The PDK used here is IHP SG13G2 with a modified .lib file: the timing, capacitance and power values were changed, while the .lef, .gds and wire RC files are unchanged. All results below are for the modified .lib, and differ from what the original PDK gives.

==> src/rtl/gp_regfile_sb_pkg.sv <==
`default_nettype none
// ============================================================================
// Module      : gp_regfile_sb_pkg
// Description : Shared defaults for the GP register file / write scoreboard.
//               Optional same-cycle write-back bypass is selected by the
//               macro DIAD_GPSB_BYPASS_EN.
// Revision    : 1.0 - initial release
// ============================================================================
package gp_regfile_sb_pkg;

    localparam int C_GPSB_REG_CNT  = 16;
    localparam int C_GPSB_DATA_W   = 24;
    localparam int C_GPSB_PEND_W   = 2;
    localparam int C_GPSB_RD_PORTS = 2;

    // High-bit indices in the core's usual style
    localparam int HBIT_DATA   = C_GPSB_DATA_W - 1;
    localparam int HBIT_TGT_GP = $clog2(C_GPSB_REG_CNT) - 1;

    // Name of the macro enabling write-back to read bypass
    localparam string C_GPSB_BYPASS_MACRO = "DIAD_GPSB_BYPASS_EN";

    // Largest value a pending counter of the given width can hold
    function automatic int gpsb_pend_max(input int pend_w);
        return (1 << pend_w) - 1;
    endfunction

endpackage
`default_nettype wire

==> src/rtl/gp_regfile_sb_if.sv <==
`default_nettype none
// ============================================================================
// Module      : gp_regfile_sb_if
// Description : Read / issue / write-back / flush bundle of the GP register
//               file. master = ID/EX/WB side, slave = register file.
// Revision    : 1.0 - initial release
// ============================================================================
interface gp_regfile_sb_if
    import gp_regfile_sb_pkg::*;
#(
    parameter int DATA_W   = C_GPSB_DATA_W,
    parameter int REG_CNT  = C_GPSB_REG_CNT,
    parameter int RD_PORTS = C_GPSB_RD_PORTS,
    parameter int AW       = $clog2(REG_CNT)
);
    logic [RD_PORTS*AW-1:0]     iw_read_addr;
    logic [RD_PORTS*DATA_W-1:0] ow_read_data;
    logic [RD_PORTS-1:0]        ow_read_busy;
    logic                       iw_issue_valid;
    logic [AW-1:0]              iw_issue_addr;
    logic                       ow_issue_ready;
    logic                       iw_write_enable;
    logic [AW-1:0]              iw_write_addr;
    logic [DATA_W-1:0]          iw_write_data;
    logic                       iw_flush;
    logic                       ow_any_busy;

    modport master (
        output iw_read_addr, iw_issue_valid, iw_issue_addr,
               iw_write_enable, iw_write_addr, iw_write_data, iw_flush,
        input  ow_read_data, ow_read_busy, ow_issue_ready, ow_any_busy
    );

    modport slave (
        input  iw_read_addr, iw_issue_valid, iw_issue_addr,
               iw_write_enable, iw_write_addr, iw_write_data, iw_flush,
        output ow_read_data, ow_read_busy, ow_issue_ready, ow_any_busy
    );
endinterface
`default_nettype wire

==> src/rtl/gp_regfile_sb_pend_ctr.sv <==
`default_nettype none
// ============================================================================
// Module      : gpsb_pend_ctr
// Description : Saturating up/down counter of outstanding writes for one
//               register. Clear has priority; inc and dec together hold.
// Revision    : 1.0 - initial release
// ============================================================================
module gpsb_pend_ctr #(
    parameter int PEND_W = 2
) (
    input  wire logic              iw_clk,
    input  wire logic              iw_rst,
    input  wire logic              iw_inc,
    input  wire logic              iw_dec,
    input  wire logic              iw_clr,
    output logic [PEND_W-1:0]      ow_count,
    output logic                   ow_zero,
    output logic                   ow_full
);
    localparam logic [PEND_W-1:0] C_MAX = {PEND_W{1'b1}};

    logic [PEND_W-1:0] r_count;

    // Count claims up and retires down, never wrapping at either end
    always_ff @(posedge iw_clk or posedge iw_rst) begin
        if (iw_rst) begin
            r_count <= '0;
        end else if (iw_clr) begin
            r_count <= '0;
        end else if (iw_inc && !iw_dec && (r_count != C_MAX)) begin
            r_count <= r_count + 1'b1;
        end else if (iw_dec && !iw_inc && (r_count != '0)) begin
            r_count <= r_count - 1'b1;
        end
    end

    assign ow_count = r_count;
    assign ow_zero  = (r_count == '0);
    assign ow_full  = (r_count == C_MAX);
endmodule
`default_nettype wire

==> src/rtl/gp_regfile_sb.sv <==
`default_nettype none
// ============================================================================
// Module      : gp_regfile_sb
// Description : GP register file with per-register pending-write scoreboard.
//               RD_PORTS combinational reads, one issue (claim) port, one
//               write-back port, global flush of outstanding claims.
//               Define DIAD_GPSB_BYPASS_EN to forward write-back data and
//               busy state to same-cycle reads of the target register.
// Revision    : 1.0 - initial release
// ============================================================================
module gp_regfile_sb
    import gp_regfile_sb_pkg::*;
#(
    parameter int DATA_W   = C_GPSB_DATA_W,
    parameter int REG_CNT  = C_GPSB_REG_CNT,
    parameter int RD_PORTS = C_GPSB_RD_PORTS,
    parameter int PEND_W   = C_GPSB_PEND_W
) (
    input  wire logic          iw_clk,
    input  wire logic          iw_rst,
    gp_regfile_sb_if.slave     bus
);
    localparam int AW = $clog2(REG_CNT);

    logic [DATA_W-1:0] r_regs [REG_CNT];
    logic [PEND_W-1:0] w_pend [REG_CNT];
    logic [REG_CNT-1:0] w_zero;
    logic [REG_CNT-1:0] w_full;
    logic [REG_CNT-1:0] w_inc;
    logic [REG_CNT-1:0] w_dec;
    logic               w_claim;

    // A claim is taken only when the target counter has room and no flush
    assign bus.ow_issue_ready = !bus.iw_flush && !w_full[bus.iw_issue_addr];
    assign w_claim            = bus.iw_issue_valid && bus.ow_issue_ready;
    assign bus.ow_any_busy    = ~&w_zero;

    // Write-back updates the data array; claims never touch data
    always_ff @(posedge iw_clk or posedge iw_rst) begin
        if (iw_rst) begin
            for (int i = 0; i < REG_CNT; i++) begin
                r_regs[i] <= '0;
            end
        end else if (bus.iw_write_enable) begin
            r_regs[bus.iw_write_addr] <= bus.iw_write_data;
        end
    end

    for (genvar i = 0; i < REG_CNT; i++) begin : g_pend
        assign w_inc[i] = w_claim && (bus.iw_issue_addr == AW'(i));
        assign w_dec[i] = bus.iw_write_enable && (bus.iw_write_addr == AW'(i));

        gpsb_pend_ctr #(
            .PEND_W (PEND_W)
        ) u_ctr (
            .iw_clk   (iw_clk),
            .iw_rst   (iw_rst),
            .iw_inc   (w_inc[i]),
            .iw_dec   (w_dec[i]),
            .iw_clr   (bus.iw_flush),
            .ow_count (w_pend[i]),
            .ow_zero  (w_zero[i]),
            .ow_full  (w_full[i])
        );
    end

    for (genvar p = 0; p < RD_PORTS; p++) begin : g_rd
        logic [AW-1:0] w_addr;
        assign w_addr = bus.iw_read_addr[p*AW +: AW];
`ifdef DIAD_GPSB_BYPASS_EN
        localparam logic [PEND_W-1:0] C_ONE = PEND_W'(1);
        logic w_hit;
        // A retiring write to this register is seen now; its own claim no
        // longer counts toward busy
        assign w_hit = bus.iw_write_enable && (bus.iw_write_addr == w_addr);
        assign bus.ow_read_data[p*DATA_W +: DATA_W] =
            w_hit ? bus.iw_write_data : r_regs[w_addr];
        assign bus.ow_read_busy[p] =
            w_hit ? (w_pend[w_addr] > C_ONE) : (w_pend[w_addr] != '0);
`else
        assign bus.ow_read_data[p*DATA_W +: DATA_W] = r_regs[w_addr];
        assign bus.ow_read_busy[p] = (w_pend[w_addr] != '0);
`endif
    end
endmodule
`default_nettype wire

==> src/flat_wrapper.sv <==
// flat-port wrapper written by rule: the top's interface ports become plain ports
module gp_regfile_sb_flat import gp_regfile_sb_pkg::*;
#(
    parameter int DATA_W   = C_GPSB_DATA_W,
    parameter int REG_CNT  = C_GPSB_REG_CNT,
    parameter int RD_PORTS = C_GPSB_RD_PORTS,
    parameter int PEND_W   = C_GPSB_PEND_W
)
  (iw_clk, iw_rst, bus_iw_read_addr, bus_iw_issue_valid, bus_iw_issue_addr, bus_iw_write_enable, bus_iw_write_addr, bus_iw_write_data, bus_iw_flush, bus_ow_read_data, bus_ow_read_busy, bus_ow_issue_ready, bus_ow_any_busy);
  gp_regfile_sb_if #(.DATA_W(DATA_W), .REG_CNT(REG_CNT), .RD_PORTS(RD_PORTS)) bus_i ();
  input  wire logic iw_clk;
  input  wire logic iw_rst;
  input wire logic [$bits(bus_i.iw_read_addr)-1:0] bus_iw_read_addr;
  input wire logic [$bits(bus_i.iw_issue_valid)-1:0] bus_iw_issue_valid;
  input wire logic [$bits(bus_i.iw_issue_addr)-1:0] bus_iw_issue_addr;
  input wire logic [$bits(bus_i.iw_write_enable)-1:0] bus_iw_write_enable;
  input wire logic [$bits(bus_i.iw_write_addr)-1:0] bus_iw_write_addr;
  input wire logic [$bits(bus_i.iw_write_data)-1:0] bus_iw_write_data;
  input wire logic [$bits(bus_i.iw_flush)-1:0] bus_iw_flush;
  output wire logic [$bits(bus_i.ow_read_data)-1:0] bus_ow_read_data;
  output wire logic [$bits(bus_i.ow_read_busy)-1:0] bus_ow_read_busy;
  output wire logic [$bits(bus_i.ow_issue_ready)-1:0] bus_ow_issue_ready;
  output wire logic [$bits(bus_i.ow_any_busy)-1:0] bus_ow_any_busy;
  assign bus_i.iw_read_addr = bus_iw_read_addr;
  assign bus_i.iw_issue_valid = bus_iw_issue_valid;
  assign bus_i.iw_issue_addr = bus_iw_issue_addr;
  assign bus_i.iw_write_enable = bus_iw_write_enable;
  assign bus_i.iw_write_addr = bus_iw_write_addr;
  assign bus_i.iw_write_data = bus_iw_write_data;
  assign bus_i.iw_flush = bus_iw_flush;
  assign bus_ow_read_data = bus_i.ow_read_data;
  assign bus_ow_read_busy = bus_i.ow_read_busy;
  assign bus_ow_issue_ready = bus_i.ow_issue_ready;
  assign bus_ow_any_busy = bus_i.ow_any_busy;
  gp_regfile_sb #(.DATA_W(DATA_W), .REG_CNT(REG_CNT), .RD_PORTS(RD_PORTS), .PEND_W(PEND_W)) u_core (.iw_clk(iw_clk), .iw_rst(iw_rst), .bus(bus_i));
endmodule
==> config.mk <==
export PLATFORM = ihp-sg13g2
export DESIGN_NAME = gp_regfile_sb_flat
export DESIGN_NICKNAME = d
export VERILOG_FILES = /design/src/rtl/gp_regfile_sb_pkg.sv /design/src/rtl/gp_regfile_sb_if.sv /design/src/rtl/gp_regfile_sb_pend_ctr.sv /design/src/rtl/gp_regfile_sb.sv /design/src/flat_wrapper.sv
export SDC_FILE = /design/constraint.sdc
export NUM_CORES = 1
export LEC_CHECK = 0
export BUFFER_PORTS_ARGS = -buffer_cell sg13g2_buf_2
export CAP_MARGIN = 0
export CORE_MARGIN = 35
export CORE_UTILIZATION = 45
export DETAILED_ROUTE_END_ITERATION = 8
export LIB_FILES = /design/modified/sg13g2_stdcell_typ_1p20V_25C.lib
export MAX_ROUTING_LAYER = Metal4
export PLACE_DENSITY = 0.61
export RECOVER_POWER = 100
export SLEW_MARGIN = 10
export SYNTH_ARGS = -nofsm -noshare
export SYNTH_HDL_FRONTEND = slang
export SYNTH_SLANG_ARGS = --single-unit
==> constraint.sdc <==
create_clock -name iw_clk -period 16.75 [get_ports iw_clk]
set_input_delay 0.8375 -clock iw_clk [delete_from_list [all_inputs] [get_ports iw_clk]]
set_output_delay 0.8375 -clock iw_clk [all_outputs]
set_load 0.1 [all_outputs]
==> ihp-sg13g2_excerpts/config.mk <==
# Some lines of ihp-sg13g2/config.mk
# A value set with ?= is a default, which the design's own settings replace.
export DONT_USE_CELLS += \
sg13g2_lgcp_1 \
sg13g2_sighold \
sg13g2_slgcp_1 \
sg13g2_dfrbp_2
export CORE_MARGIN ?= 17.5
export PLACE_DENSITY ?= 0.65
export MIN_ROUTING_LAYER    ?= Metal2
export MAX_ROUTING_LAYER    ?= Metal5
==> ihp-sg13g2_excerpts/tech.lef <==
# Some lines of ihp-sg13g2/lef/sg13g2_tech.lef
LAYER Metal2
  TYPE ROUTING ;
  DIRECTION VERTICAL ;
  PITCH 0.48 ;
  WIDTH 0.20 ;
END Metal2
LAYER Metal3
  TYPE ROUTING ;
  DIRECTION HORIZONTAL ;
  PITCH 0.42 ;
  WIDTH 0.20 ;
END Metal3
LAYER Metal4
  TYPE ROUTING ;
  DIRECTION VERTICAL ;
  PITCH 0.48 ;
  WIDTH 0.20 ;
END Metal4
LAYER Metal5
  TYPE ROUTING ;
  DIRECTION HORIZONTAL ;
  PITCH 0.42 ;
  WIDTH 0.20 ;
END Metal5
# Some lines of ihp-sg13g2/lef/sg13g2_stdcell.lef
SITE CoreSite
  CLASS CORE ;
  SIZE 0.48 BY 3.78 ;
END CoreSite
==> ihp-sg13g2_excerpts/setRC.tcl <==
# Some lines of ihp-sg13g2/setRC.tcl
# kohm/um and pF/um, for estimates until the routed wires are extracted.
set_layer_rc -layer Metal2 -resistance 2.53519E-03 -capacitance 1.69121E-04
set_layer_rc -layer Metal3 -resistance 1.54329E-03 -capacitance 1.82832E-04
set_layer_rc -layer Metal4 -resistance 6.31424E-04 -capacitance 1.66454E-04
set_layer_rc -layer Metal5 -resistance 6.84051E-04 -capacitance 8.57431E-05
set_wire_rc -signal -resistance 2.07259E-03 -capacitance 1.73072E-04
set_wire_rc -clock -resistance 2.48603E-03 -capacitance 1.44812E-04
==> ihp-sg13g2_excerpts/modified/cells.lib <==
/* modified .lib: these are not the original PDK's values */
/* Excerpt of the modified library that the flow read. It holds, for a selection of cell families,
   the type with the most total area after synthesis of run 1. Some cells of the worst setup path
   after layout of run 1 are included. Some of that path's arcs have their delay table, with only
   the index points near the path's slews and loads. Of an arc's conditions, only those that set its
   delay on the path are kept. The other tables are samples, cut to their first index points. Other
   cells, attributes and tables are omitted. */
/* /design/modified/sg13g2_stdcell_typ_1p20V_25C.lib (modified) */
library (sg13g2_stdcell_typ_1p20V_25C) {
  delay_model : table_lookup;
  capacitive_load_unit (1,pf);
  leakage_power_unit : "1pW";
  time_unit : "1ns";
  voltage_unit : "1V";
  input_threshold_pct_fall : 50;
  input_threshold_pct_rise : 50;
  nom_voltage : 1.2;
  output_threshold_pct_fall : 50;
  output_threshold_pct_rise : 50;
  slew_lower_threshold_pct_fall : 20;
  slew_lower_threshold_pct_rise : 20;
  slew_upper_threshold_pct_fall : 80;
  slew_upper_threshold_pct_rise : 80;
  power_lut_template (POWER_7x7ds1) {
    variable_1 : input_transition_time;
    variable_2 : total_output_net_capacitance;
  }
  lu_table_template (TIMING_DELAY_7x7ds1) {
    variable_1 : input_net_transition;
    variable_2 : total_output_net_capacitance;
  }
  power_lut_template (passive_POWER_7x1ds1) {
    variable_1 : input_transition_time;
  }
  cell (sg13g2_a21oi_1) {
    area : 9.072;
    cell_leakage_power : 56.0937;
    pin (Y) {
      direction : "output";
      function : "!((A1*A2)+B1)";
      max_capacitance : 0.3;
      timing () {
        related_pin : "A1";
        timing_sense : negative_unate;
        timing_type : combinational;
        cell_rise (TIMING_DELAY_7x7ds1) {
          index_1 ("0.0186, 0.0966");
          index_2 ("0.001, 0.0234");
          values ( \
            "0.0337753, 0.128666", \
            "0.0523064, 0.152037" \
          );
        }
      }
    }
    pin (A1) {
      direction : "input";
      capacitance : 0.00316462;
      rise_capacitance : 0.00313522;
      fall_capacitance : 0.00319402;
    }
    pin (A2) {
      direction : "input";
      capacitance : 0.00320196;
      rise_capacitance : 0.00325061;
      fall_capacitance : 0.00315332;
    }
    pin (B1) {
      direction : "input";
      capacitance : 0.0030222;
      rise_capacitance : 0.00309624;
      fall_capacitance : 0.00294818;
    }
  }
  cell (sg13g2_and2_1) {
    area : 9.072;
    cell_leakage_power : 89.4465;
    pin (X) {
      direction : "output";
      function : "(A*B)";
      max_capacitance : 0.3;
      timing () {
        related_pin : "A";
        timing_sense : positive_unate;
        timing_type : combinational;
        cell_rise (TIMING_DELAY_7x7ds1) {
          index_1 ("0.0186, 0.0966, 0.174");
          index_2 ("0.001, 0.0234, 0.039");
          values ( \
            "0.0490601, 0.0999607, 0.132301", \
            "0.0728805, 0.124501, 0.156785", \
            "0.0885121, 0.140744, 0.173196" \
          );
        }
      }
    }
    pin (A) {
      direction : "input";
      capacitance : 0.00287309;
      rise_capacitance : 0.00287514;
      fall_capacitance : 0.00287104;
    }
    pin (B) {
      direction : "input";
      capacitance : 0.00286582;
      rise_capacitance : 0.00292613;
      fall_capacitance : 0.0028055;
    }
  }
  cell (sg13g2_buf_1) {
    area : 7.2576;
    cell_leakage_power : 91.5631;
    pin (X) {
      direction : "output";
      function : "A";
      max_capacitance : 0.3;
      timing () {
        related_pin : "A";
        timing_sense : positive_unate;
        timing_type : combinational;
        cell_rise (TIMING_DELAY_7x7ds1) {
          index_1 ("0.0966, 0.174, 0.3294");
          index_2 ("0.039, 0.0648, 0.108");
          values ( \
            "0.148514, 0.203811, 0.296468", \
            "0.165044, 0.220435, 0.312968", \
            "0.189563, 0.244704, 0.337128" \
          );
        }
        cell_fall (TIMING_DELAY_7x7ds1) {
          index_1 ("0.0186, 0.0966, 0.174");
          index_2 ("0.0648, 0.108");
          values ( \
            "0.154129, 0.228032", \
            "0.180584, 0.254497", \
            "0.197209, 0.271091" \
          );
        }
      }
      internal_power () {
        related_pin : "A";
        rise_power (POWER_7x7ds1) {
          index_1 ("0.0186, 0.0966");
          index_2 ("0.001, 0.0234, 0.039");
          values ( \
            "0.00382866, 0.00410336, 0.00409631", \
            "0.00364684, 0.003872, 0.00392346" \
          );
        }
      }
    }
    pin (A) {
      direction : "input";
      capacitance : 0.00201442;
      rise_capacitance : 0.00204053;
      fall_capacitance : 0.0019883;
    }
  }
  cell (sg13g2_buf_2) {
    area : 9.072;
    pin (X) {
      direction : "output";
      function : "A";
      max_capacitance : 0.6;
      timing () {
        related_pin : "A";
        timing_sense : positive_unate;
        timing_type : combinational;
        cell_rise (TIMING_DELAY_7x7ds1) {
          index_1 ("0.0186, 0.0966");
          index_2 ("0.0468, 0.078");
          values ( \
            "0.0971755, 0.130875", \
            "0.126837, 0.160499" \
          );
        }
      }
    }
    pin (A) {
      direction : "input";
      capacitance : 0.00233114;
      rise_capacitance : 0.00237007;
      fall_capacitance : 0.00229221;
    }
  }
  cell (sg13g2_dfrbpq_1) {
    area : 48.9888;
    cell_leakage_power : 377.782;
    pin (Q) {
      direction : "output";
      function : "IQ";
      max_capacitance : 0.3;
      timing () {
        related_pin : "CLK";
        timing_sense : non_unate;
        timing_type : rising_edge;
        cell_rise (TIMING_DELAY_7x7ds1) {
          index_1 ("0.0186, 0.0966");
          index_2 ("0.001, 0.0234");
          values ( \
            "0.171943, 0.243712", \
            "0.213271, 0.285672" \
          );
        }
      }
    }
    pin (CLK) {
      direction : "input";
      capacitance : 0.00321283;
      rise_capacitance : 0.00344445;
      fall_capacitance : 0.00294261;
      internal_power () {
        rise_power (passive_POWER_7x1ds1) {
          index_1 ("0.0186, 0.0966");
          values ( \
            "0.00651761, 0.00628969" \
          );
        }
      }
    }
    pin (D) {
      direction : "input";
      capacitance : 0.00164676;
      rise_capacitance : 0.00163505;
      fall_capacitance : 0.00165848;
    }
    pin (RESET_B) {
      direction : "input";
      capacitance : 0.00590053;
      rise_capacitance : 0.00591204;
      fall_capacitance : 0.00589092;
    }
    ff (IQ,IQN) {
      clear : "RESET_B'";
      clocked_on : "CLK";
      next_state : "D";
    }
  }
  cell (sg13g2_inv_1) {
    area : 5.4432;
    cell_leakage_power : 29.6115;
    pin (Y) {
      direction : "output";
      function : "!(A)";
      max_capacitance : 0.3;
      timing () {
        related_pin : "A";
        timing_sense : negative_unate;
        timing_type : combinational;
        cell_rise (TIMING_DELAY_7x7ds1) {
          index_1 ("0.0186, 0.0966, 0.174");
          index_2 ("0.001, 0.0234");
          values ( \
            "0.0189195, 0.0781051", \
            "0.0366467, 0.117189", \
            "0.0455026, 0.148148" \
          );
        }
      }
    }
    pin (A) {
      direction : "input";
      capacitance : 0.00389973;
      rise_capacitance : 0.00397011;
      fall_capacitance : 0.00382937;
    }
  }
  cell (sg13g2_mux4_1) {
    area : 38.1024;
    cell_leakage_power : 325.483;
    pin (X) {
      direction : "output";
      function : "(A0*(!S0*!S1))+(A1*(S0*!S1))+(A2*(!S0*S1))+(A3*(S0*S1))";
      max_capacitance : 0.3;
      timing () {
        related_pin : "A2";
        timing_sense : positive_unate;
        timing_type : combinational;
        cell_fall (TIMING_DELAY_7x7ds1) {
          index_1 ("0.0186, 0.0966, 0.174");
          index_2 ("0.001, 0.0234");
          values ( \
            "0.180077, 0.265989", \
            "0.213939, 0.299862", \
            "0.240765, 0.326905" \
          );
        }
      }
      timing () {
        related_pin : "S0";
        timing_sense : negative_unate;
        timing_type : combinational;
        when : "(A2 * !A3 * S1)";
        cell_fall (TIMING_DELAY_7x7ds1) {
          index_1 ("0.0966, 0.174, 0.3294");
          index_2 ("0.001, 0.0234, 0.039");
          values ( \
            "0.248494, 0.334145, 0.376899", \
            "0.275266, 0.360824, 0.403114", \
            "0.314659, 0.400014, 0.442132" \
          );
        }
      }
      internal_power () {
        related_pin : "S1";
        rise_power (POWER_7x7ds1) {
          index_1 ("0.0186, 0.0966, 0.174");
          index_2 ("0.001, 0.0234, 0.039");
          values ( \
            "0.00728774, 0.00758096, 0.00762574", \
            "0.00757527, 0.00793042, 0.00795375", \
            "0.00784178, 0.0081104, 0.00818096" \
          );
        }
      }
    }
    pin (A0) {
      direction : "input";
      capacitance : 0.0028937;
      rise_capacitance : 0.00293892;
      fall_capacitance : 0.00284848;
    }
    pin (A1) {
      direction : "input";
      capacitance : 0.00287013;
      rise_capacitance : 0.00291257;
      fall_capacitance : 0.0028277;
    }
    pin (A2) {
      direction : "input";
      capacitance : 0.00289229;
      rise_capacitance : 0.00293571;
      fall_capacitance : 0.00284887;
    }
    pin (A3) {
      direction : "input";
      capacitance : 0.00295652;
      rise_capacitance : 0.00299873;
      fall_capacitance : 0.00291431;
    }
    pin (S0) {
      direction : "input";
      capacitance : 0.00857873;
      rise_capacitance : 0.0102239;
      fall_capacitance : 0.00693358;
    }
    pin (S1) {
      direction : "input";
      capacitance : 0.00521877;
      rise_capacitance : 0.00527623;
      fall_capacitance : 0.00516131;
    }
  }
  cell (sg13g2_nand3b_1) {
    area : 12.7008;
    cell_leakage_power : 88.7858;
    pin (Y) {
      direction : "output";
      function : "!(!A_N*B*C)";
      max_capacitance : 0.3;
      timing () {
        related_pin : "A_N";
        timing_sense : positive_unate;
        timing_type : combinational;
        cell_rise (TIMING_DELAY_7x7ds1) {
          index_1 ("0.0186, 0.0966");
          index_2 ("0.001, 0.0234");
          values ( \
            "0.069733, 0.151765", \
            "0.112201, 0.195036" \
          );
        }
      }
    }
    pin (A_N) {
      direction : "input";
      capacitance : 0.00264485;
      rise_capacitance : 0.0026805;
      fall_capacitance : 0.00260918;
    }
    pin (B) {
      direction : "input";
      capacitance : 0.00353798;
      rise_capacitance : 0.00366376;
      fall_capacitance : 0.00341218;
    }
    pin (C) {
      direction : "input";
      capacitance : 0.00355791;
      rise_capacitance : 0.00370227;
      fall_capacitance : 0.00341355;
    }
  }
  cell (sg13g2_nor3_1) {
    area : 9.072;
    cell_leakage_power : 48.4929;
    pin (Y) {
      direction : "output";
      function : "!(A+B+C)";
      max_capacitance : 0.3;
      timing () {
        related_pin : "A";
        timing_sense : negative_unate;
        timing_type : combinational;
        cell_rise (TIMING_DELAY_7x7ds1) {
          index_1 ("0.0186, 0.0966, 0.174");
          index_2 ("0.001, 0.0234");
          values ( \
            "0.0982612, 0.352771", \
            "0.130995, 0.38782", \
            "0.150875, 0.415594" \
          );
        }
      }
    }
    pin (A) {
      direction : "input";
      capacitance : 0.00382394;
      rise_capacitance : 0.00377207;
      fall_capacitance : 0.00387581;
    }
    pin (B) {
      direction : "input";
      capacitance : 0.00383827;
      rise_capacitance : 0.00382607;
      fall_capacitance : 0.00385049;
    }
    pin (C) {
      direction : "input";
      capacitance : 0.00368143;
      rise_capacitance : 0.00377975;
      fall_capacitance : 0.0035831;
    }
  }
  cell (sg13g2_o21ai_1) {
    area : 9.072;
    cell_leakage_power : 54.4552;
    pin (Y) {
      direction : "output";
      function : "!((A1+A2)*B1)";
      max_capacitance : 0.3;
      timing () {
        related_pin : "A1";
        timing_sense : negative_unate;
        timing_type : combinational;
        cell_rise (TIMING_DELAY_7x7ds1) {
          index_1 ("0.0186, 0.0966, 0.174");
          index_2 ("0.001, 0.0234");
          values ( \
            "0.0507995, 0.169957", \
            "0.0724647, 0.194584", \
            "0.0865518, 0.215661" \
          );
        }
      }
    }
    pin (A1) {
      direction : "input";
      capacitance : 0.00461902;
      rise_capacitance : 0.00474593;
      fall_capacitance : 0.00449212;
    }
    pin (A2) {
      direction : "input";
      capacitance : 0.00457662;
      rise_capacitance : 0.00483273;
      fall_capacitance : 0.00432051;
    }
    pin (B1) {
      direction : "input";
      capacitance : 0.00439719;
      rise_capacitance : 0.00452048;
      fall_capacitance : 0.00427391;
    }
  }
  cell (sg13g2_or2_1) {
    area : 9.072;
    cell_leakage_power : 45.958;
    pin (X) {
      direction : "output";
      function : "(A+B)";
      max_capacitance : 0.3;
      timing () {
        related_pin : "A";
        timing_sense : positive_unate;
        timing_type : combinational;
        cell_rise (TIMING_DELAY_7x7ds1) {
          index_1 ("0.0186, 0.0966, 0.174");
          index_2 ("0.001, 0.0234");
          values ( \
            "0.0417114, 0.0905323", \
            "0.0692125, 0.118421", \
            "0.0869478, 0.136799" \
          );
        }
      }
    }
    pin (A) {
      direction : "input";
      capacitance : 0.00274031;
      rise_capacitance : 0.00272982;
      fall_capacitance : 0.00275079;
    }
    pin (B) {
      direction : "input";
      capacitance : 0.0025498;
      rise_capacitance : 0.00260735;
      fall_capacitance : 0.00249225;
    }
  }
  cell (sg13g2_xnor2_1) {
    area : 14.5152;
    cell_leakage_power : 101.279;
    pin (Y) {
      direction : "output";
      function : "!(A^B)";
      max_capacitance : 0.3;
      timing () {
        related_pin : "A";
        timing_sense : non_unate;
        timing_type : combinational;
        cell_rise (TIMING_DELAY_7x7ds1) {
          index_1 ("0.0186, 0.0966");
          index_2 ("0.001, 0.0234");
          values ( \
            "0.0359014, 0.123034", \
            "0.0540789, 0.144265" \
          );
        }
      }
    }
    pin (A) {
      direction : "input";
      capacitance : 0.00663371;
      rise_capacitance : 0.00667288;
      fall_capacitance : 0.00659455;
    }
    pin (B) {
      direction : "input";
      capacitance : 0.00600421;
      rise_capacitance : 0.00602934;
      fall_capacitance : 0.00597907;
    }
  }
}
The following results are with the modified .lib, not the original.
# Use of the excerpt's cells after synthesis of run 1
[synth_cells_by_type] lib_cell="dfrbpq_1" n=416 area_um2=20379.3
[synth_cells_by_type] lib_cell="mux4_1" n=251 area_um2=9563.7
[synth_cells_by_type] lib_cell="buf_1" n=179 area_um2=1299.1
[synth_cells_by_type] lib_cell="buf_2" n=39 area_um2=353.8
[synth_cells_by_type] lib_cell="a21oi_1" n=27 area_um2=244.9
[synth_cells_by_type] lib_cell="nor3_1" n=24 area_um2=217.7
[synth_cells_by_type] lib_cell="o21ai_1" n=24 area_um2=217.7
[synth_cells_by_type] lib_cell="or2_1" n=22 area_um2=199.6
[synth_cells_by_type] lib_cell="and2_1" n=20 area_um2=181.4
[synth_cells_by_type] lib_cell="nand3b_1" n=11 area_um2=139.7
[synth_cells_by_type] lib_cell="xnor2_1" n=9 area_um2=130.6
[synth_cells_by_type] lib_cell="inv_1" n=17 area_um2=92.5
[synth_cells_by_type] lib_cell="types not in the excerpt (24)" n=501 area_um2=8349.9
[synth_cells_by_type] lib_cell="all cells" n=1540 area_um2=41370.1

# Slew, load and delay along the final worst setup path of run 1
# With extracted wires. A load is pins plus wire; the timer also models wire resistance, so a delay can differ from the table's value at that load.
[layout_path_start] path_type="input-to-output" input_arrival_ns=0.8375
[layout_path_arcs] lib_cell="buf_2" arc="A to X" edges="rise to rise" input_wire_delay_ns=0.0001 input_slew_ns=0.0002 load_cap_pF=0.0709 arc_delay_ns=0.1144
[layout_path_arcs] lib_cell="buf_1" arc="A to X" edges="rise to rise" input_wire_delay_ns=0.0031 input_slew_ns=0.1161 load_cap_pF=0.0721 arc_delay_ns=0.2231
[layout_path_arcs] lib_cell="buf_1" arc="A to X" edges="rise to rise" input_wire_delay_ns=0.0006 input_slew_ns=0.2286 load_cap_pF=0.0690 arc_delay_ns=0.2366
[layout_path_arcs] lib_cell="buf_1" arc="A to X" edges="rise to rise" input_wire_delay_ns=0.0021 input_slew_ns=0.2194 load_cap_pF=0.0591 arc_delay_ns=0.2146
[layout_path_arcs] lib_cell="buf_1" arc="A to X" edges="rise to rise" input_wire_delay_ns=0.0013 input_slew_ns=0.1888 load_cap_pF=0.0564 arc_delay_ns=0.2036
[layout_path_arcs] lib_cell="buf_1" arc="A to X" edges="rise to rise" input_wire_delay_ns=0.0021 input_slew_ns=0.1806 load_cap_pF=0.0674 arc_delay_ns=0.2260
[layout_path_arcs] lib_cell="buf_1" arc="A to X" edges="rise to rise" input_wire_delay_ns=0.0008 input_slew_ns=0.2142 load_cap_pF=0.0523 arc_delay_ns=0.1994
[layout_path_arcs] lib_cell="mux4_1" arc="S0 to X" edges="rise to fall" input_wire_delay_ns=0.0007 input_slew_ns=0.1678 load_cap_pF=0.0052 arc_delay_ns=0.2892
[layout_path_arcs] lib_cell="mux4_1" arc="A2 to X" edges="fall to fall" input_wire_delay_ns=0.0000 input_slew_ns=0.0482 load_cap_pF=0.0062 arc_delay_ns=0.2129
[layout_path_arcs] lib_cell="buf_1" arc="A to X" edges="fall to fall" input_wire_delay_ns=0.0001 input_slew_ns=0.0608 load_cap_pF=0.1038 arc_delay_ns=0.2332
[layout_capture] t_arrival_ns=3.0038 t_required_ns=15.9125 slack_ns=12.9087

The following results are with the modified .lib, not the original.
==> results of run 1 <==
==> worst register-to-register path, stage delays in order, from the launching register on <==
cell	delay, ps
dfrbpq_1	260
and2_1	80
mux4_1	310
nor3_1	580
nor3_2	160
nor4_2	170
==> cell type report <==
type,count,area [µm²]
clock buffer,65,2950
fill,4682,45300
inverter,17,92.5
multi-input combinational,884,19100
sequential,416,20400
timing repair buffer,352,2620
==> worst max-delay path by stage <==
stage / depth (start not counted) / slack [ps] / to / start
after global placement: 10 / 13020 / bus_ow_read_data[41] / bus_iw_read_addr[4]
after global routing: 10 / 12800 / bus_ow_read_data[41] / bus_iw_read_addr[4]
final: 10 / 12910 / bus_ow_read_data[41] / bus_iw_read_addr[4]
after detailed placement: 10 / 12970 / bus_ow_read_data[41] / bus_iw_read_addr[4]
after CTS: 10 / 12960 / bus_ow_read_data[41] / bus_iw_read_addr[4]
after floorplan: 1 / 8100 / u_core.g_pend[0].u_ctr.ow_count[0]$_DFFE_PP0P_ / iw_rst
==> registers in the layout, summed over array words and instances (netlist names) <==
name	cells
u_core.g_pend.u_ctr.ow_count	32
u_core.r_regs	384
==> kinds of logic (layout without fill, tap and decap cells) <==
logic type             Yosys count  count (layout)  synth area share
AO/OA/AOI/OAI                   62              62            0.0149
XOR/XNOR                        10              10           0.00351
buffers and inverters          240             434            0.0457
flip-flops                     416             416             0.493
multiplexers                   639             639             0.401
AND/OR/NAND/NOR                173             173            0.0420
==> power by group through the flow <==
stage | registers, mW | logic, mW | clock network, mW
floorplan | 1.05 | 0.441 | 0
global placement | 1.07 | 0.525 | 0
detailed placement | 1.07 | 0.529 | 0
CTS | 1.07 | 0.531 | 0.690
global route | 1.08 | 0.550 | 0.725
finish | 1.06 | 0.520 | 0.689
==> layer usage <==
metal   vias up  part of all wire  track usage
Metal4        0             0.012     0.000241
Metal3      183              0.48        0.137
Metal1     6807                 -            -
Metal5        -                 0            -
Metal2     6718              0.51        0.185
==> cell usage after synthesis <==
cell type,number,share of area
a21oi_2,2,0.00070
a221oi_1,5,0.0018
nand3b_1,11,0.0034
nand3_1,10,0.0022
mux4_1,251,0.23
buf_2,39,0.0086
and3_1,5,0.0015
nor4_1,9,0.0024
nand2_2,1,0.00026
or4_1,1,0.00035
xnor2_1,9,0.0032
dfrbpq_1,416,0.49
nor3_2,7,0.0028
a21o_1,4,0.0012
inv_1,17,0.0022
nor2b_1,2,0.00044
buf_4,2,0.00070
nand4_1,5,0.0013
nand2_1,10,0.0018
or3_2,3,0.0011
mux2_1,388,0.17
nor2b_2,1,0.00031
nor2_1,22,0.0039
buf_16,2,0.0022
nand2b_1,8,0.0018
a21oi_1,27,0.0059
or2_1,22,0.0048
and2_1,20,0.0044
nor3_1,24,0.0053
nor4_2,2,0.0011
buf_1,179,0.031
buf_8,1,0.00057
and4_1,2,0.00070
o21ai_1,24,0.0053
xor2_1,1,0.00035
or3_1,8,0.0025
==> through the flow <==
| step | area, µm² | power (mW) | setup WS, ps |
|---|---|---|---|
| after floorplan | 41400 | 1.49 | 8100 |
| after global placement | 42300 | 1.59 | 13020 |
| after detailed placement | 42300 | 1.60 | 12970 |
| after CTS | 45300 | 2.29 | 12960 |
| after global routing | 45100 | 2.36 | 12800 |
| final | 45100 | 2.27 | 12910 |
==> impl_metrics.env, run 1 <==
export IMPL_r2r_cells=5
export IMPL_hold_viol_final=0
export IMPL_drive_gt1_frac=0.0663
export IMPL_tap_cell_count=0
export IMPL_crit_type="input port to primary output"
export IMPL_worst_slew_pin_transition_ps=1060
export IMPL_drt_initial_drc_count=709
export IMPL_min_to="u_core.g_pend[8].u_ctr.ow_count[1]$_DFFE_PP0P_"
export IMPL_antenna_left=0
export IMPL_holdCritStartpoint="u_core.g_pend[8].u_ctr.ow_count[1]$_DFFE_PP0P_"
export IMPL_cpPeakStageDelay_ps=290
export IMPL_die_width_um=373
export IMPL_cts_tree="done"
export IMPL_cts_buffer_depth=3
export IMPL_fin_crit_ps=3840
export IMPL_timing_rr_start="u_core.g_pend[15].u_ctr.ow_count[0]$_DFFE_PP0P_"
export IMPL_slowest_stage="mux4_1"
export IMPL_cp_start_kind="input port"
export IMPL_ys_warn_count=1
export IMPL_p_seq_frac=0.468
export IMPL_rsz0062_at_grt="no"
export IMPL_clock_skew_ps=3.23
export IMPL_grt_pass1_vias=15100
export IMPL_final_cell_mix="dfrbpq_1, mux2_1, buf_1"
export IMPL_slew_headroom=0.576
export IMPL_antenna_found_initial=0
export IMPL_io_pins=97
export IMPL_comb_power_share=0.229
export IMPL_gp_congestion=0.608
export IMPL_dp_cells=1669
export IMPL_holdWs_ps=337
export IMPL_htree_levels=3
export IMPL_hold_path_class="flip-flop to flip-flop"
export IMPL_wl_metal3_um=41300
export IMPL_crit_arrival_ps=3000
export IMPL_io_buffers=96
export IMPL_crit_chain="buf_2 -> buf_1 -> buf_1 -> buf_1 -> buf_1 -> buf_1 -> buf_1 -> mux4_1 -> mux4_1 -> buf_1"
export IMPL_via_count=13700
export IMPL_worstPathMaxFanout=8
export IMPL_detailed_place_hpwl_um=64100
export IMPL_die_h_um=373
export IMPL_timing_critical_path_buf_inv=8
export IMPL_final_common_cell="dfrbpq_1"
export IMPL_reg2reg_setup_slack_ps=15030
export IMPL_drt_wl_total_um=86900
export IMPL_ys_ff_latch=416
export IMPL_final_util=0.499
export IMPL_initial_core_util=0.457
export IMPL_antenna_cells=0
export IMPL_final_cells=1734
export IMPL_synth_area_mm2=0.0414
export IMPL_synth_distinct_cells=36
export IMPL_synth_area_per_cell_um2=26.9
export IMPL_finalMaxSlewViolations=0
export IMPL_wl_metal2_um=44500
export IMPL_core_area_mm2=0.0904
export IMPL_cts_sinks=416
export IMPL_p_leak_nw=1960
export IMPL_fp_row_count=79
export IMPL_dieArea_mm2=0.139
export IMPL_grt_max_degree=9
export IMPL_cp_required_ps=15910
export IMPL_insertion_delay_ps=210
export IMPL_syn_to_final_growth_pct=9.07
export IMPL_viasPerCell=7.91
export IMPL_clock_power_share=0.303
export IMPL_min_path_cells=2
export IMPL_syn_num_nets=1585
export IMPL_wl_metal4_um=1090
export IMPL_ys_seq_area_frac=0.493
export IMPL_status="complete, no violations"
export IMPL_clk_pin_slew_ps=20
export IMPL_r2r_end="u_core.g_pend[15].u_ctr.ow_count[1]$_DFFE_PP0P_"
export IMPL_maxCapViolCount=0
export IMPL_postCtsSetupBuffers=0
export IMPL_critPathTopFamily="buffers and inverters"
export IMPL_cts_buffers=61
export IMPL_post_route_period_util=0.229
export IMPL_intPower_mw=1.58
export IMPL_cpMostUsedCell="buf_1"
export IMPL_setup_tns_ps=0
export IMPL_track_usage=0.110
export IMPL_drv_fanout=0
export IMPL_power_switching_mw=0.690
export IMPL_power_density_mw_per_mm2=50.4
export IMPL_worstSetupEndpointType="primary output"
export IMPL_cts_hold_buf=0
export IMPL_grt_overflow_total=0
export IMPL_setup_viol=0
export IMPL_root_buffer="buf_16"
export IMPL_cts_resized=0
export IMPL_synthCells=1540
export IMPL_netSwitchingFraction=0.304
export IMPL_route_detailed_drc=0
export IMPL_ir_worst_vdd_uv=1090
export IMPL_drtPass1Iterations=4
export IMPL_wire_per_inst_um=50.1
export IMPL_fin_nets=1777
export IMPL_fmax_mhz=260
export IMPL_grt_pass1_wl_um=126000
No activity file was read; power rests on OpenSTA's default activity.
==> run 2: changes to the inputs <==
==> constraint.sdc (replaced) <==
create_clock -name iw_clk -period 4 [get_ports iw_clk]
set_input_delay 0.2 -clock iw_clk [delete_from_list [all_inputs] [get_ports iw_clk]]
set_output_delay 0.2 -clock iw_clk [all_outputs]
set_load 0.1 [all_outputs]
The following results are with the modified .lib, not the original.
==> run 2 against run 1 <==
- first-iteration DRC count fell by 6.3%
- total power rose to 4.2 times the previous value
- global-route usage rose by 0.16 points
==> impl_metrics.env, run 2 (synthesis results as in run 1) <==
export IMPL_regMostFlops="u_core.r_regs"
export IMPL_detailed_place_hpwl_um=64400
export IMPL_drive_gt1_frac=0.0673
export IMPL_initial_core_util=0.457
export IMPL_power_switching_mw=2.88
export IMPL_grt_pass1_vias=15400
export IMPL_viasPerCell=7.87
export IMPL_slowest_stage="mux4_1"
export IMPL_setup_viol=0
export IMPL_grt_max_degree=9
export IMPL_clock_skew_ps=2.47
export IMPL_comb_power_share=0.230
export IMPL_fin_crit_ps=2190
export IMPL_track_usage=0.111
export IMPL_cts_buffer_depth=3
export IMPL_antenna_cells=0
export IMPL_tap_cell_count=0
export IMPL_die_h_um=373
export IMPL_total_power_mw=9.50
export IMPL_root_buffer="buf_16"
export IMPL_insertion_delay_ps=210
export IMPL_rsz0062_at_grt="no"
export IMPL_hold_path_class="input port to flip-flop"
export IMPL_intPower_mw=6.62
export IMPL_p_seq_frac=0.468
export IMPL_dieArea_mm2=0.139
export IMPL_drt_wl_total_um=87300
export IMPL_post_route_period_util=0.548
export IMPL_slew_headroom=0.568
export IMPL_grt_overflow_total=0
export IMPL_power_density_mw_per_mm2=210
export IMPL_grt_pass1_wl_um=128000
export IMPL_r2r_cells=5
export IMPL_fp_row_count=79
export IMPL_cts_resized=0
export IMPL_cpPeakStageDelay_ps=320
export IMPL_postCtsSetupBuffers=0
export IMPL_status="complete, no violations"
export IMPL_cts_tree="done"
export IMPL_setup_tns_ps=0
export IMPL_drv_fanout=0
export IMPL_drtPass1Iterations=4
export IMPL_antenna_left=0
export IMPL_fmax_mhz=456
export IMPL_cpMostUsedCell="buf_1"
export IMPL_final_cell_mix="dfrbpq_1, mux2_1, buf_1"
export IMPL_worstPathMaxFanout=8
export IMPL_worstSetupEndpointType="primary output"
export IMPL_cts_buffers=61
export IMPL_cp_start_kind="input port"
export IMPL_finalMaxSlewViolations=0
export IMPL_cts_hold_buf=0
export IMPL_fin_nets=1782
export IMPL_maxCapViolCount=0
export IMPL_min_path_cells=2
export IMPL_via_count=13700
export IMPL_cp_required_ps=3800
export IMPL_hold_viol_final=0
export IMPL_clock_power_share=0.302
export IMPL_clk_pin_slew_ps=20
export IMPL_core_area_mm2=0.0904
export IMPL_antenna_found_initial=0
export IMPL_syn_to_final_growth_pct=9.15
export IMPL_cts_sinks=416
export IMPL_route_detailed_drc=0
export IMPL_die_width_um=373
export IMPL_htree_levels=3
export IMPL_drt_initial_drc_count=664
export IMPL_ir_worst_vdd_uv=3890
export IMPL_gp_congestion=0.610
export IMPL_netSwitchingFraction=0.303
export IMPL_p_leak_nw=1960
export IMPL_io_pins=97
export IMPL_io_buffers=96
export IMPL_largest_reg_flops=384
export IMPL_final_common_cell="dfrbpq_1"
export IMPL_crit_arrival_ps=1990
export IMPL_nFillCells=4648
export IMPL_worst_slew_pin_transition_ps=1080
export IMPL_crit_type="input port to primary output"
export IMPL_crit_chain="buf_2 -> buf_1 -> buf_1 -> buf_1 -> buf_1 -> mux4_1 -> mux4_1 -> buf_1"
export IMPL_wire_per_inst_um=50.2
## run 2: critical path: cells and delay by family
kind / cells / cell delay [ps]
buffers and inverters: 6 / 1270
muxes: 2 / 520
## run 2: path summary, 6_finish.rpt
kind	startpoint	to	slack [ps]
max reg2reg	u_core.g_pend[15].u_ctr.ow_count[0]$_DFFE_PP0P_	u_core.g_pend[14].u_ctr.ow_count[1]$_DFFE_PP0P_	2300
min in group asynchronous	iw_rst	u_core.r_regs[366]$_DFFE_PP0P_	410
max in group asynchronous	iw_rst	u_core.g_pend[5].u_ctr.ow_count[1]$_DFFE_PP0P_	2500
max	bus_iw_read_addr[6]	bus_ow_read_data[43]	1810
min reg2reg	u_core.g_pend[4].u_ctr.ow_count[1]$_DFFE_PP0P_	u_core.g_pend[4].u_ctr.ow_count[1]$_DFFE_PP0P_	340
min	bus_iw_flush	u_core.g_pend[7].u_ctr.ow_count[1]$_DFFE_PP0P_	130
## run 2: final cells by class
| type | count | area, µm² | share of cell area |
|---|---|---|---|
| Inverter | 17 | 92.5 | 0.00205 |
| Multi-Input combinational cell | 884 | 19100 | 0.422 |
| Sequential cell | 416 | 20400 | 0.451 |
| Clock buffer | 65 | 2950 | 0.0653 |
| Timing Repair Buffer | 357 | 2660 | 0.0590 |
## run 2: per-stage QoR
stage | instance area, µm² | instances | hold WS, ps | worst slack, ps | utilization
after floorplan | 41400 | 1540 | 311 | 1630 | -
after global placement | 42300 | 1674 | 331 | 1850 | 0.468
after detailed placement | 42300 | 1674 | 335 | 1710 | 0.468
after CTS | 45300 | 1739 | 96.3 | 1950 | 0.501
after global routing | 45200 | 1739 | 102 | 1730 | 0.499
final | 45200 | 1739 | 130 | 1810 | 0.499
## run 2: power groups by stage
stage	Sequential (mW)	Clock (mW)	Combinational [mW]
floorplan	4.31	0	1.84
global placement	4.45	0	2.20
detailed placement	4.46	0	2.22
CTS	4.45	2.89	2.23
global route	4.53	3.03	2.32
finish	4.45	2.87	2.18
## run 2: per-layer routing
metal	track usage	wire, µm
Metal2	0.193	46000
Metal3	0.135	40300
Metal4	0.000361	1060
Metal5	-	0
==> run 3: changes to the inputs <==
==> constraint.sdc (replaced) <==
create_clock -name iw_clk -period 2.2 [get_ports iw_clk]
set_input_delay 0.11 -clock iw_clk [delete_from_list [all_inputs] [get_ports iw_clk]]
set_output_delay 0.11 -clock iw_clk [all_outputs]
set_load 0.1 [all_outputs]
The following results are with the modified .lib, not the original.
==> run 3 against run 2 <==
- sequential power rose by 82%
- sequential share of layout area fell by 0.31 points
- register-to-register slack got worse by 1600 ps
- count of clock-buffer cells in the layout did not move
- first-iteration DRC count fell by 1.7%
- worst hold slack got worse by 30 ps
- critical path depth did not move
- utilization rose by 0.35 points
- critical path type is now input port to flip-flop
- largest cell class unchanged
- highest routed layer unchanged
==> impl_metrics.env, run 3 (synthesis results as in run 1) <==
export IMPL_initial_core_util=0.457
export IMPL_root_buffer="buf_16"
export IMPL_track_usage=0.112
export IMPL_antenna_left=0
export IMPL_drv_fanout=0
export IMPL_final_util=0.503
export IMPL_cp_start_kind="input port"
export IMPL_total_power_mw=17.3
export IMPL_dieArea_mm2=0.139
export IMPL_fin_nets=1814
export IMPL_die_width_um=373
export IMPL_cts_sinks=416
export IMPL_io_pins=97
export IMPL_final_cell_mix="dfrbpq_1, mux2_1, buf_1"
export IMPL_hold_viol_final=0
export IMPL_grt_max_degree=9
export IMPL_fmax_mhz=558
export IMPL_via_count=13900
export IMPL_power_density_mw_per_mm2=380
export IMPL_drt_initial_drc_count=653
export IMPL_grt_pass1_wl_um=129000
export IMPL_cp_required_ps=2240
export IMPL_die_h_um=373
export IMPL_final_common_cell="dfrbpq_1"
export IMPL_maxCapViolCount=0
export IMPL_worstPathMaxFanout=7
export IMPL_p_leak_nw=1950
export IMPL_tap_cell_count=0
export IMPL_postCtsSetupBuffers=0
export IMPL_grt_overflow_total=0
export IMPL_io_buffers=96
export IMPL_cts_tree="done"
export IMPL_viasPerCell=7.83
export IMPL_core_area_mm2=0.0904
export IMPL_crit_type="input port to flip-flop"
export IMPL_crit_arrival_ps=1830
export IMPL_antenna_cells=0
export IMPL_post_route_period_util=0.814
export IMPL_fp_row_count=79
export IMPL_regMostFlops="u_core.r_regs"
export IMPL_insertion_delay_ps=210
export IMPL_largest_reg_flops=384
export IMPL_drive_gt1_frac=0.0779
export IMPL_detailed_place_hpwl_um=65900
export IMPL_rsz0062_at_grt="no"
export IMPL_finalMaxSlewViolations=0
export IMPL_route_detailed_drc=0
export IMPL_use_metal4=0.000271
export IMPL_cts_resized=0
export IMPL_clock_skew_ps=2.49
export IMPL_drtPass1Iterations=4
export IMPL_use_metal3=0.137
export IMPL_syn_to_final_growth_pct=9.92
export IMPL_fin_crit_ps=1790
export IMPL_wire_per_inst_um=49.7
export IMPL_cts_buffers=61
export IMPL_slew_headroom=0.810
export IMPL_antenna_found_initial=0
export IMPL_setup_viol=0
export IMPL_grt_pass1_vias=15400
export IMPL_clk_pin_slew_ps=20
export IMPL_cts_buffer_depth=3
export IMPL_worst_slew_pin_transition_ps=476
export IMPL_setup_tns_ps=0
export IMPL_post_dp_cell_area_mm2=0.0427
export IMPL_htree_levels=3
export IMPL_status="complete, no violations"
export IMPL_gp_congestion=0.614
export IMPL_grtUsagemetal2=0.193
export IMPL_worstSetupEndpointType="flip-flop"
export IMPL_drt_wl_total_um=87900
export IMPL_fin_area_mm2=0.0455
export IMPL_ir_worst_vdd_uv=3050
export IMPL_hold_path_class="input port to flip-flop"
export IMPL_busiest_layer="Metal2"
export IMPL_cts_hold_buf=1
[run 3: cell type report]
cell class              instances  area (µm²)
multi-input cells             884       19100
fillers                      4658       45000
flip-flops and latches        416       20400
repair buffers                389        2990
inverters                      17        92.5
clock buffers                  65        2950
[run 3: per-layer routing]
layer	part of all wire	up-vias	wire length (µm)
Metal1	-	6902	-
Metal2	0.52	6766	45800
Metal3	0.46	205	40800
Metal4	0.015	0	1320
Metal5	0	-	0
[run 3: critical path, cell delays in order]
cell	delay, ps
dlygate4sd3_1	280
buf_1	100
buf_1	110
nor2b_1	190
nand2_1	320
nor3_2	370
nor3_1	180
nor4_2	180
[run 3: final timing paths]
kind / start / endpoint / slack [ps] / depth (start not counted)
max: bus_iw_flush / u_core.g_pend[14].u_ctr.ow_count[1]$_DFFE_PP0P_ / 410 / 8
min: bus_iw_write_data[15] / u_core.r_regs[15]$_DFFE_PP0P_ / 100 / 2
max reg2reg: u_core.g_pend[15].u_ctr.ow_count[0]$_DFFE_PP0P_ / u_core.g_pend[14].u_ctr.ow_count[1]$_DFFE_PP0P_ / 670 / 5
min reg2reg: u_core.g_pend[4].u_ctr.ow_count[1]$_DFFE_PP0P_ / u_core.g_pend[4].u_ctr.ow_count[1]$_DFFE_PP0P_ / 350 / 2
max in group asynchronous: iw_rst / u_core.r_regs[46]$_DFFE_PP0P_ / 1060 / 6
min in group asynchronous: iw_rst / u_core.r_regs[103]$_DFFE_PP0P_ / 470 / 3
[run 3: through the flow]
stage          worst slack (ps)  cells  hold WS, ps
2_1_floorplan               276   1540          296
3_3_place_gp                592   1705          246
4_1_cts                     550   1771         60.1
5_1_grt                     328   1771         64.2
6_report                    409   1771         99.3
3_5_place_dp                563   1705          257
[run 3: power breakdown]
| part | total (mW) | internal, mW | switching [mW] |
|---|---|---|---|
| clock network | 5.21 | 2.89 | 2.32 |
| logic | 3.98 | 1.89 | 2.09 |
| registers | 8.09 | 7.27 | 0.825 |
